### config.mk
export PLATFORM = ihp-sg13g2
export DESIGN_NAME = color_fsm_timed
export DESIGN_NICKNAME = d
export VERILOG_FILES = /design/src/rtl/color_fsm_pkg.sv /design/src/rtl/sat_counter.sv /design/src/rtl/color_fsm_timed.sv
export SDC_FILE = /design/constraint.sdc
export NUM_CORES = 1
export LEC_CHECK = 0
export ABC_CLOCK_PERIOD_IN_PS = 1250
export BUFFER_PORTS_ARGS = -buffer_cell sg13g2_buf_4
export CORE_MARGIN = 18
export CORE_UTILIZATION = 54
export CTS_CLUSTER_SIZE = 8
export DETAILED_ROUTE_END_ITERATION = 7
export PLACE_DENSITY = 0.83
export SLEW_MARGIN = 25
export SYNTH_ARGS = -nofsm -noshare
export SYNTH_HDL_FRONTEND = slang
export SYNTH_SLANG_ARGS = --single-unit
export TNS_END_PERCENT = 1
### constraint.sdc
create_clock -name clk -period 1.25 [get_ports clk]
set_input_delay 0.25 -clock clk [delete_from_list [all_inputs] [get_ports clk]]
set_output_delay 0.25 -clock clk [all_outputs]
set_load 0.1 [all_outputs]
### src/rtl/color_fsm_pkg.sv
// Shared types for the timed colour FSM: state and command encodings.
package color_fsm_pkg;

  typedef enum logic [1:0] {
    StIdle = 2'd0,
    StRed  = 2'd1,
    StBlue = 2'd2,
    StHold = 2'd3
  } state_e;

  typedef enum logic [1:0] {
    CmdNop   = 2'd0,
    CmdGo    = 2'd1,
    CmdPause = 2'd2,
    CmdStop  = 2'd3
  } cmd_e;

  // True for the two timed colour states.
  function automatic logic is_colour(state_e s);
    return (s == StRed) || (s == StBlue);
  endfunction

endpackage

### src/rtl/sat_counter.sv
// Saturating up-counter with asynchronous active-high clear.
module sat_counter #(
  parameter int unsigned Width = 8
) (
  input  logic             clk_i,
  input  logic             clr_i,
  input  logic             inc_i,
  output logic [Width-1:0] count_o
);

  logic [Width-1:0] count_q;

  // Count up on inc, stick at all-ones.
  always_ff @(posedge clk_i or posedge clr_i) begin
    if (clr_i) begin
      count_q <= '0;
    end else if (inc_i && (count_q != '1)) begin
      count_q <= count_q + 1'b1;
    end
  end

  assign count_o = count_q;

endmodule

### src/rtl/color_fsm_timed.sv
// Four-state colour FSM with dwell timeout, pause/resume and per-colour occupancy counters.
module color_fsm_timed
  import color_fsm_pkg::*;
#(
  parameter int unsigned OUT_WIDTH = 2,
  parameter int unsigned CNT_WIDTH = 8,
  parameter int unsigned TIMEOUT   = 16,
  parameter int unsigned IDLE_CODE = 0,
  parameter int unsigned RED_CODE  = 2,
  parameter int unsigned BLUE_CODE = 1,
  parameter int unsigned HOLD_CODE = 3
) (
  input  logic                 clk,
  input  logic                 rst,
  input  logic                 en,
  input  logic [1:0]           cmd,
  output logic [OUT_WIDTH-1:0] out,
  output logic [1:0]           state,
  output logic [CNT_WIDTH-1:0] dwell,
  output logic                 timeout,
  output logic [CNT_WIDTH-1:0] red_cycles,
  output logic [CNT_WIDTH-1:0] blue_cycles
);

  localparam logic [CNT_WIDTH-1:0] DwellLast = CNT_WIDTH'(TIMEOUT - 1);

  state_e                 state_q, state_d;
  state_e                 saved_q, saved_d;
  logic [CNT_WIDTH-1:0]   dwell_q, dwell_d;
  cmd_e                   cmd_w;

  assign cmd_w = cmd_e'(cmd);

  // Auto-advance fires only on an enabled NOP cycle at the last dwell count.
  assign timeout = en && is_colour(state_q) && (cmd_w == CmdNop) && (dwell_q == DwellLast);

  // Next state, saved return state and dwell.
  always_comb begin
    state_d = state_q;
    saved_d = saved_q;
    dwell_d = dwell_q;
    if (en) begin
      unique case (state_q)
        StIdle: begin
          if (cmd_w == CmdGo) state_d = StRed;
        end
        StRed: begin
          if (cmd_w == CmdStop) begin
            state_d = StIdle;
          end else if (cmd_w == CmdGo) begin
            state_d = StBlue;
          end else if (cmd_w == CmdPause) begin
            state_d = StHold;
            saved_d = StRed;
          end else if (timeout) begin
            state_d = StBlue;
          end
        end
        StBlue: begin
          if (cmd_w == CmdStop) begin
            state_d = StIdle;
          end else if (cmd_w == CmdGo) begin
            state_d = StRed;
          end else if (cmd_w == CmdPause) begin
            state_d = StHold;
            saved_d = StBlue;
          end else if (timeout) begin
            state_d = StRed;
          end
        end
        StHold: begin
          if (cmd_w == CmdStop) begin
            state_d = StIdle;
          end else if (cmd_w == CmdGo) begin
            state_d = saved_q;
          end
        end
      endcase

      // Any state change restarts the visit; only colour states accumulate dwell.
      if (state_d != state_q) begin
        dwell_d = '0;
      end else if (is_colour(state_q)) begin
        dwell_d = dwell_q + 1'b1;
      end else begin
        dwell_d = '0;
      end
    end
  end

  // State, saved return state and dwell registers.
  always_ff @(posedge clk or posedge rst) begin
    if (rst) begin
      state_q <= StIdle;
      saved_q <= StRed;
      dwell_q <= '0;
    end else begin
      state_q <= state_d;
      saved_q <= saved_d;
      dwell_q <= dwell_d;
    end
  end

  // Moore output decode.
  always_comb begin
    out = '0;
    unique case (state_q)
      StIdle: out = OUT_WIDTH'(IDLE_CODE);
      StRed:  out = OUT_WIDTH'(RED_CODE);
      StBlue: out = OUT_WIDTH'(BLUE_CODE);
      StHold: out = OUT_WIDTH'(HOLD_CODE);
    endcase
  end

  assign state = state_q;
  assign dwell = dwell_q;

  // Occupancy counts run on every clock regardless of en.
  sat_counter #(
    .Width (CNT_WIDTH)
  ) u_red_cnt (
    .clk_i   (clk),
    .clr_i   (rst),
    .inc_i   (state_q == StRed),
    .count_o (red_cycles)
  );

  sat_counter #(
    .Width (CNT_WIDTH)
  ) u_blue_cnt (
    .clk_i   (clk),
    .clr_i   (rst),
    .inc_i   (state_q == StBlue),
    .count_o (blue_cycles)
  );

endmodule
# Word-level counts from Yosys, hierarchy flattened
# Cells that the tools add are included.
# W data, S select, Z words.
# totals
output_inout_bits,29
input_bits,5
register_bits,28
# op_classes
eq_ne,16
n_reduce_logical,10
muxes,23
add_sub_neg,3
# ops
operator,count
$mux W2,18
$add A8 B1 Y8 const B,3
$mux W8,2
$ne A8 B8 Y1 const B,2
$pmux W2 S4,2
$ne A2 B2 Y1 const B,6
$eq A2 B2 Y1 const B,4
$eq A8 B4 Y1 const B,1
$reduce_and A8 Y1,1
$logic_and A1 B1 Y1,5
$eq A2 B1 Y1 const B,2
$logic_not A2 Y1,2
$pmux W2 S2,1
$ne A2 B2 Y1,1
$reduce_bool A2 Y1,1
$logic_or A1 B1 Y1,1

# Logic depth before layout (Yosys ltp)
# Gate-level depths: netlist of the first run.
# depth
word_depth,13
mapped_depth,5
ltp_nobuf,4

# Hierarchy
# From an unflattened synthesis of the first run, not the netlist that was laid out.
# unflattened
cells_unflattened,165
hier_area_um2,2736.1
# by_module_without_submodules
mod,seq_area_each_um2,n_inst,cells_each,area_each_um2
color_fsm_timed,587.9,1,91,1368.1
sat_counter,391.9,2,37,684.0

# Least setup slack after synthesis of the first run
# OpenSTA, ideal clock, no wires.
# synth_timing
path_kind,register to output
startpoint,"register dwell_q[1], in the netlist dwell[1]"
endpoint,output port timeout
required_ns,1.000
path_slack_ns,-1.007
n_path_buf,1
arrival_time_ns,2.007
path_stages_with_launch,5
path_cell_list,dfrbpq_1 > nand3_1 > or4_1 > buf_4 > nor3_1
# synth_via
elab_chain_len,2
# synth_rtl
element,line_no,rtl
from (decl),color_fsm_timed.sv:29,"logic [CNT_WIDTH-1:0] dwell_q, dwell_d;"
from (signal assigned),color_fsm_timed.sv:100,dwell_q <= dwell_d;
$eq A8 B4 Y1,color_fsm_timed.sv:35,assign timeout = en && is_colour(state_q) && (cmd_w == CmdNop) && (dwell_q == DwellLast);
$logic_and A1 B1 Y1,color_fsm_timed.sv:35,
to (decl),color_fsm_timed.sv:20,"output logic timeout,"
# No other way between the ends.

# Final worst setup path of the first run
# layout_timing
startpoint,"register dwell_q[7], in the netlist dwell[7]"
endpoint,output port timeout
# The elaborated chain is that of the path after synthesis.

==> impl_metrics.toml, run 1 <==
[timing]
skew_ns = 0.00519
setup_violations = 1
drv_fanout = 0
fmax_ghz = 0.774
finalHoldViolations = 0
fin_crit_sh_pct = 103
slew_headroom_pct = 90.0
rsz0062_at_grt = "true"
slew_violations = 0
min_period_ns = 1.29
worst_slack_ns = -0.0423
tightest_slew_ns = 0.251
final.setup.tns_ns = -0.0423

[cells_and_area]
area_growth_pct = 25.9
fin_nets = 216
diodes = 0
fin_area_um2 = 3290
final_cell_mix = "buf_4, buf_1, dfrbpq_1"
drive_above_1_share_pct = 22.6
final_common_cell = "buf_4"

[global_routing]
grt_overflow = 0
grt_pass1_wl_mm = 7.77
grt_pass1_vias = 1212
grt_start_max_net_pins = 9
antenna_found_initial = 0
grt_util_all_layers_pct = 6.30

[place]
port_buffers = 33
place_area_um2 = 3150
place_hpwl_mm = 3.79
finalWeightedCongestion = 0.451

[setup_path]
worstSetupPathType = "reg2out"
path_common_cell = "or4_1"
rrSetupSlack_ns = 0.08
ff2ff_path_depth = 6
crit_path_end_kind = "output pin"
r2r-end = "state[1]"
r2r-start = "dwell[7]"
crit_path_cell_trace = "or4_1 -> or4_1 -> nor3_2 -> buf_8"
crit_path_start_kind = "register"
critical_path.max_fanout = 2
worstPathBufferInverterCount = 1
crit_family = "simple AND/OR/NAND/NOR gates"
crit_slowest_cell = "dfrbpq_2"
critPathMaxStageDelay_ns = 0.20
critPathRequiredTime_ns = 1.00
cp.arrival_ns = 1.04

[clock_tree]
cts_tree = "built"
clock-root-buffer = "buf_2"
cts_sinks = 28
numCtsBuffers = 5
insertion_delay_ns = 0.21
htree_levels = 2
clk_pin_slew_worst_paths_ns = 0.07
clockBufferDepth = 2

[yosys]
synthesis.nets = 159
synth.distinct_cells = 26
synth_top_area_share_pct = 52.4
yosysWarnings = 1
syn_area_um2 = 2620
synth_top_cell_by_area = "dfrbpq_1"
synth.area.top_cells = "dfrbpq_1, xnor2_1, a21oi_1, nor2_1, nor3_1"
syn_area_per_cell_um2 = 17.0
ys_seq_area_share_pct = 52.4
ys_ff_latch = 28
syn_inst = 154

[routing]
routed_via_density = 6.10
initialDrtViolationCount = 129
wl_mm = 4.80
drcViolationCount = 0
num_vias = 1294
wire_per_inst_um = 22.6
first_pass_iters = 4
ant_nets = 0

[floorplan]
placementRows = 18
dieArea_um2 = 11200
io_pins = 34
die_w_um = 106
coreArea_um2 = 4700
start_util_pct = 55.6
nWellTaps = 0
die_h_um = 106

[run_status]
violations = "negative setup slack"
status = "finished with violations"

[job]
maxCapViolCount = 0

[min_path]
hold_class = "in2reg"
worstHoldStart = "en"
hold_end = "dwell[6]"
hold_depth = 2

[power]
power.density_nw_per_um2 = 1080
ir_drop_v = 0.00827
p_leak_uw = 0.111
[sequential cells by signal, summed over array words and instances, names as in the netlist]
register            flops
dwell                   8
state                   2
u_blue_cnt.count_o      8
saved_q                 2
u_red_cnt.count_o       8
[metrics by stage]
| step | worst slack, ns | total power, µW | util [%] | hold slack, ns | cells |
|---|---|---|---|---|---|
| after global routing | -0.129 | 3710 | 70.1 | 0.189 | 212 |
| after CTS | -0.0614 | 3570 | 69.0 | 0.199 | 205 |
| final | -0.0423 | 3550 | 70.1 | 0.208 | 212 |
| after global placement | -0.0115 | 3270 | 66.9 | 0.282 | 194 |
| after floorplan | -0.342 | 2890 | - | 0.293 | 154 |
| after detailed placement | -0.0262 | 3300 | 66.9 | 0.286 | 194 |
[report_power, final]
group          internal [µW]  total (µW)  switching, µW
logic                    431        1580           1150
clock network            107         287            180
registers               1520        1690            168
total                   2060        3550           1500
[cells in the mapped netlist]
cell type / number
mux2_1: 3
a21o_1: 3
nand3_1: 7
nor2b_1: 1
inv_1: 12
a22oi_1: 3
xor2_1: 2
dfrbpq_1: 28
nand2_2: 1
and4_1: 2
nand2b_1: 5
nor3_1: 8
or3_1: 1
nor2_1: 12
nor4_1: 2
nand4_1: 5
and3_1: 4
or4_1: 3
nand3b_1: 1
buf_1: 3
buf_4: 3
xnor2_1: 10
nand2_1: 9
o21ai_1: 8
a21oi_1: 15
and2_1: 3
[layout make-up]
type / instances / area, µm²
clock buffers: 8 / 67.1
fillers: 215 / 1410
inverters: 12 / 65.3
multi-input cells: 108 / 1120
flip-flops and latches: 28 / 1390
repair buffers: 56 / 655
[timing repair]
item,in CTS,in global routing
pin swaps,2,3
gates resized for setup,1,0
gates cloned,0,0
hold buffers,0,0
setup buffers,3,7
endpoints found under the setup margin,1,4
[cells by family after synthesis]
group                  Yosys count  share of synthesized area [%]
AND/OR/NAND/NOR                 64                           23.2
buffers and inverters           18                           4.99
multiplexers                     3                           2.08
XOR/XNOR                        12                           6.66
flip-flops                      28                           52.4
AO/OA/AOI/OAI                   29                           10.7
[how the worst max path moves through the flow]
stage                   from        to  slack, ns  depth (start not counted)
finish              dwell[7]   timeout      -0.04                          4
global route        dwell[3]   timeout      -0.13                          4
CTS                 dwell[7]   timeout      -0.06                          4
detailed placement    cmd[1]  state[1]      -0.03                          6
global placement      cmd[1]   timeout      -0.01                          5
floorplan           dwell[1]   timeout      -0.34                          4
[routing by layer]
metal,track usage [%],wire (µm)
Metal4,0,189
Metal2,18.0,2720
Metal5,0,0
Metal3,8.48,1890
No activity file was read; power rests on OpenSTA's default activity.
==> run 2: changes to the inputs <==
--- a/config.mk
+++ b/config.mk
@@ -5,13 +5,14 @@
 export SDC_FILE = /design/constraint.sdc
 export NUM_CORES = 1
 export LEC_CHECK = 0
+export ABC_AREA = 1
 export ABC_CLOCK_PERIOD_IN_PS = 1250
 export BUFFER_PORTS_ARGS = -buffer_cell sg13g2_buf_4
 export CORE_MARGIN = 18
 export CORE_UTILIZATION = 54
 export CTS_CLUSTER_SIZE = 8
 export DETAILED_ROUTE_END_ITERATION = 7
-export PLACE_DENSITY = 0.83
+export PLACE_DENSITY = 0.82
 export SLEW_MARGIN = 25
 export SYNTH_ARGS = -nofsm -noshare
 export SYNTH_HDL_FRONTEND = slang
==> run 2 against run 1 <==
  * Sequential share of layout area is 1.4 points lower
  * Largest cell class unchanged
  * Power is 13% higher
  * Clock power is 26% higher
  * The flow now finishes without violations
  * Fmax is 8.6% higher
  * Core utilization is 2.9 points higher
  * Worst hold slack better by 0.082 ns
  * Worst setup slack better by 0.10 ns
  * Final cell count is 7.5% higher
  * Highest routed layer unchanged
  * Non-clock buffer count is 4 higher
  * Count of clock-buffer cells in the layout stayed put
==> impl_metrics.toml, run 2 <==
[run_status]
status = "finished, final reports clean"

[power]
ir_drop_v = 0.0116
power.total_uw = 4000
pwr-share-clk_pct = 9.1
swShare_pct = 41.4
switching_power_uw = 1660
p_leak_uw = 0.104
p_seq_share_pct = 43.9
power.density_nw_per_um2 = 1160
internal_power_uw = 2340
pwr-share-comb_pct = 47.0

[floorplan]
start_util_pct = 56.0
nWellTaps = 0
coreArea_um2 = 4740
io_pins = 34
die_h_um = 106
die_w_um = 106
placementRows = 18
dieArea_um2 = 11300

[timing]
drv_fanout = 0
min_period_ns = 1.19
rsz0062_at_grt = "true"
final.setup.tns_ns = 0
fin_crit_sh_pct = 95.2
hold_ws_ns = 0.290
tightest_slew_ns = 0.232
fmax_ghz = 0.840
finalHoldViolations = 0
setup_violations = 0
skew_ns = 0.00377
slew_violations = 0
slew_headroom_pct = 90.7

[routing]
initialDrtViolationCount = 44
wl_metal2_mm = 2.93
num_vias = 1260
drcViolationCount = 0
routed_via_density = 5.53
ant_nets = 0
metal4WireLength_um = 147
wl_metal3_mm = 1.84
wire_per_inst_um = 21.6
first_pass_iters = 4
wl_mm = 4.92

[yosys]
ys_ff_latch = 28
syn_area_per_cell_um2 = 16.2
syn_inst = 164
ys.flop_type = "dfrbpq_1"
synth.distinct_cells = 24
yosysWarnings = 1
synth_top_area_share_pct = 51.7
synthTopCellsByCount = "dfrbpq_1, nand2_1, inv_1, nor2_1, nand3_1"
ys_seq_area_share_pct = 51.7
synth_top_cell_by_area = "dfrbpq_1"
synth.area.top_cells = "dfrbpq_1, nand2_1, xnor2_1, nor2_1, a21oi_2"
syn_area_um2 = 2650
synthesis.nets = 169
synthMostInstantiatedCell = "dfrbpq_1"

[clock_tree]
insertion_delay_ns = 0.20
htree_levels = 2
clk_pin_slew_worst_paths_ns = 0.05
cts_sinks = 28
clockBufferDepth = 2
clock-root-buffer = "buf_4"
numCtsBuffers = 5
cts_tree = "built"

[cells_and_area]
final_cell_mix = "buf_4, buf_1, nand2_1"
area_growth_pct = 30.3
regArea_um2 = 1400
multi_input_area_um2 = 1150
final_cells = 228
drive_above_1_share_pct = 36.4
fin_nets = 232
diodes = 0
fillers = 218
final_common_cell = "buf_4"
final_core_util_pct = 73.0

[setup_path]
rrSetupSlack_ns = 0.07
crit_path_start_kind = "register"
r2r-start = "state[1]"
crit_family = "simple AND/OR/NAND/NOR gates"
cp.arrival_ns = 0.94
ff2ff_path_depth = 10
critical_path.max_fanout = 4
r2r-end = "dwell[1]"
critPathRequiredTime_ns = 1.00
worstSetupPathType = "reg2out"
critPathMaxStageDelay_ns = 0.21
worstPathBufferInverterCount = 4
path_depth = 8
crit_path_end_kind = "output pin"
crit_slowest_cell = "dfrbpq_2"
crit_path_cell_trace = "nand2_2 -> inv_1 -> nand2_1 -> nor2_2 -> nand2_2 -> buf_1 -> inv_2 -> buf_8"
path_common_cell = "nand2_2"

[global_routing]
grt_overflow = 0
grt_start_max_net_pins = 9
grt_util_all_layers_pct = 6.47
grt_pass1_wl_mm = 7.86
grt_pass1_vias = 1279
antenna_found_initial = 0

[job]
maxCapViolCount = 0

[min_path]
worstHoldStart = "u_red_cnt.count_o[3]"
hold_depth = 1
hold_end = "u_red_cnt.count_o[3]"
hold_class = "reg2reg"

[place]
finalWeightedCongestion = 0.491
port_buffers = 33
dp_cells = 209
place_hpwl_mm = 3.91
[run 2: worst register-to-register path, stage delays in order, from the launching register on]
cell      delay [ns]
dfrbpq_2        0.21
xnor2_1         0.11
nor2_2          0.06
nand2_2         0.06
nand2_1         0.08
nand3_1         0.06
nand2_1         0.09
nor2b_2         0.08
nand3_1         0.12
buf_8           0.12
a21oi_2         0.06
[run 2: kinds of logic after synthesis]
logic type             count (synthesis)  share of synthesized area [%]
AO/OA/AOI/OAI                         18                           7.87
buffers and inverters                 22                           5.20
flip-flops                            28                           51.7
AND/OR/NAND/NOR                       79                           25.9
XOR/XNOR                              17                           9.30
[run 2: layout make-up]
type	instances	area share, %
Clock buffer	8	2.73
Timing Repair Buffer	60	20.3
Inverter	18	2.94
Multi-Input combinational cell	114	33.4
Sequential cell	28	40.6
[run 2: what timing repair did]
| action | 4_1_cts | 5_1_grt |
|---|---|---|
| pin swaps | 1 | 5 |
| endpoints found under the setup margin | 8 | 18 |
| gates resized for setup | 2 | 4 |
| setup buffers | 1 | 10 |
| hold buffers | 0 | 0 |
[run 2: worst max-delay path by stage]
stage	slack, ns	endpoint	start
after CTS	0.008	timeout	dwell[1]
final	0.06	timeout	dwell[2]
after detailed placement	-0.15	dwell[3]	cmd[1]
after global placement	-0.04	dwell[5]	cmd[0]
after floorplan	-0.02	u_red_cnt.count_o[3]	u_red_cnt.count_o[4]
after global routing	-0.03	u_red_cnt.count_o[5]	u_red_cnt.count_o[0]
[run 2: per-stage QoR]
stage                     setup WS [ns]  cell area (µm²)
final                            0.0598             3460
after global routing            -0.0313             3460
after CTS                       0.00773             3360
after detailed placement         -0.145             3240
after global placement          -0.0431             3240
after floorplan                 -0.0170             2690
[run 2: power groups by stage]
stage,clock network [µW],registers (µW),logic (µW)
after floorplan,0,2530,575
after global placement,0,1780,1760
after detailed placement,0,1800,1780
after CTS,376,1780,1810
after global routing,406,1780,1990
final,363,1760,1880
[run 2: routing by layer]
metal	GRT usage [%]	vias up	share of wire, %
Metal3	8.64	36	37
Metal5	0	-	0
Metal1	-	669	-
Metal4	0	0	3.0
Metal2	18.5	555	60
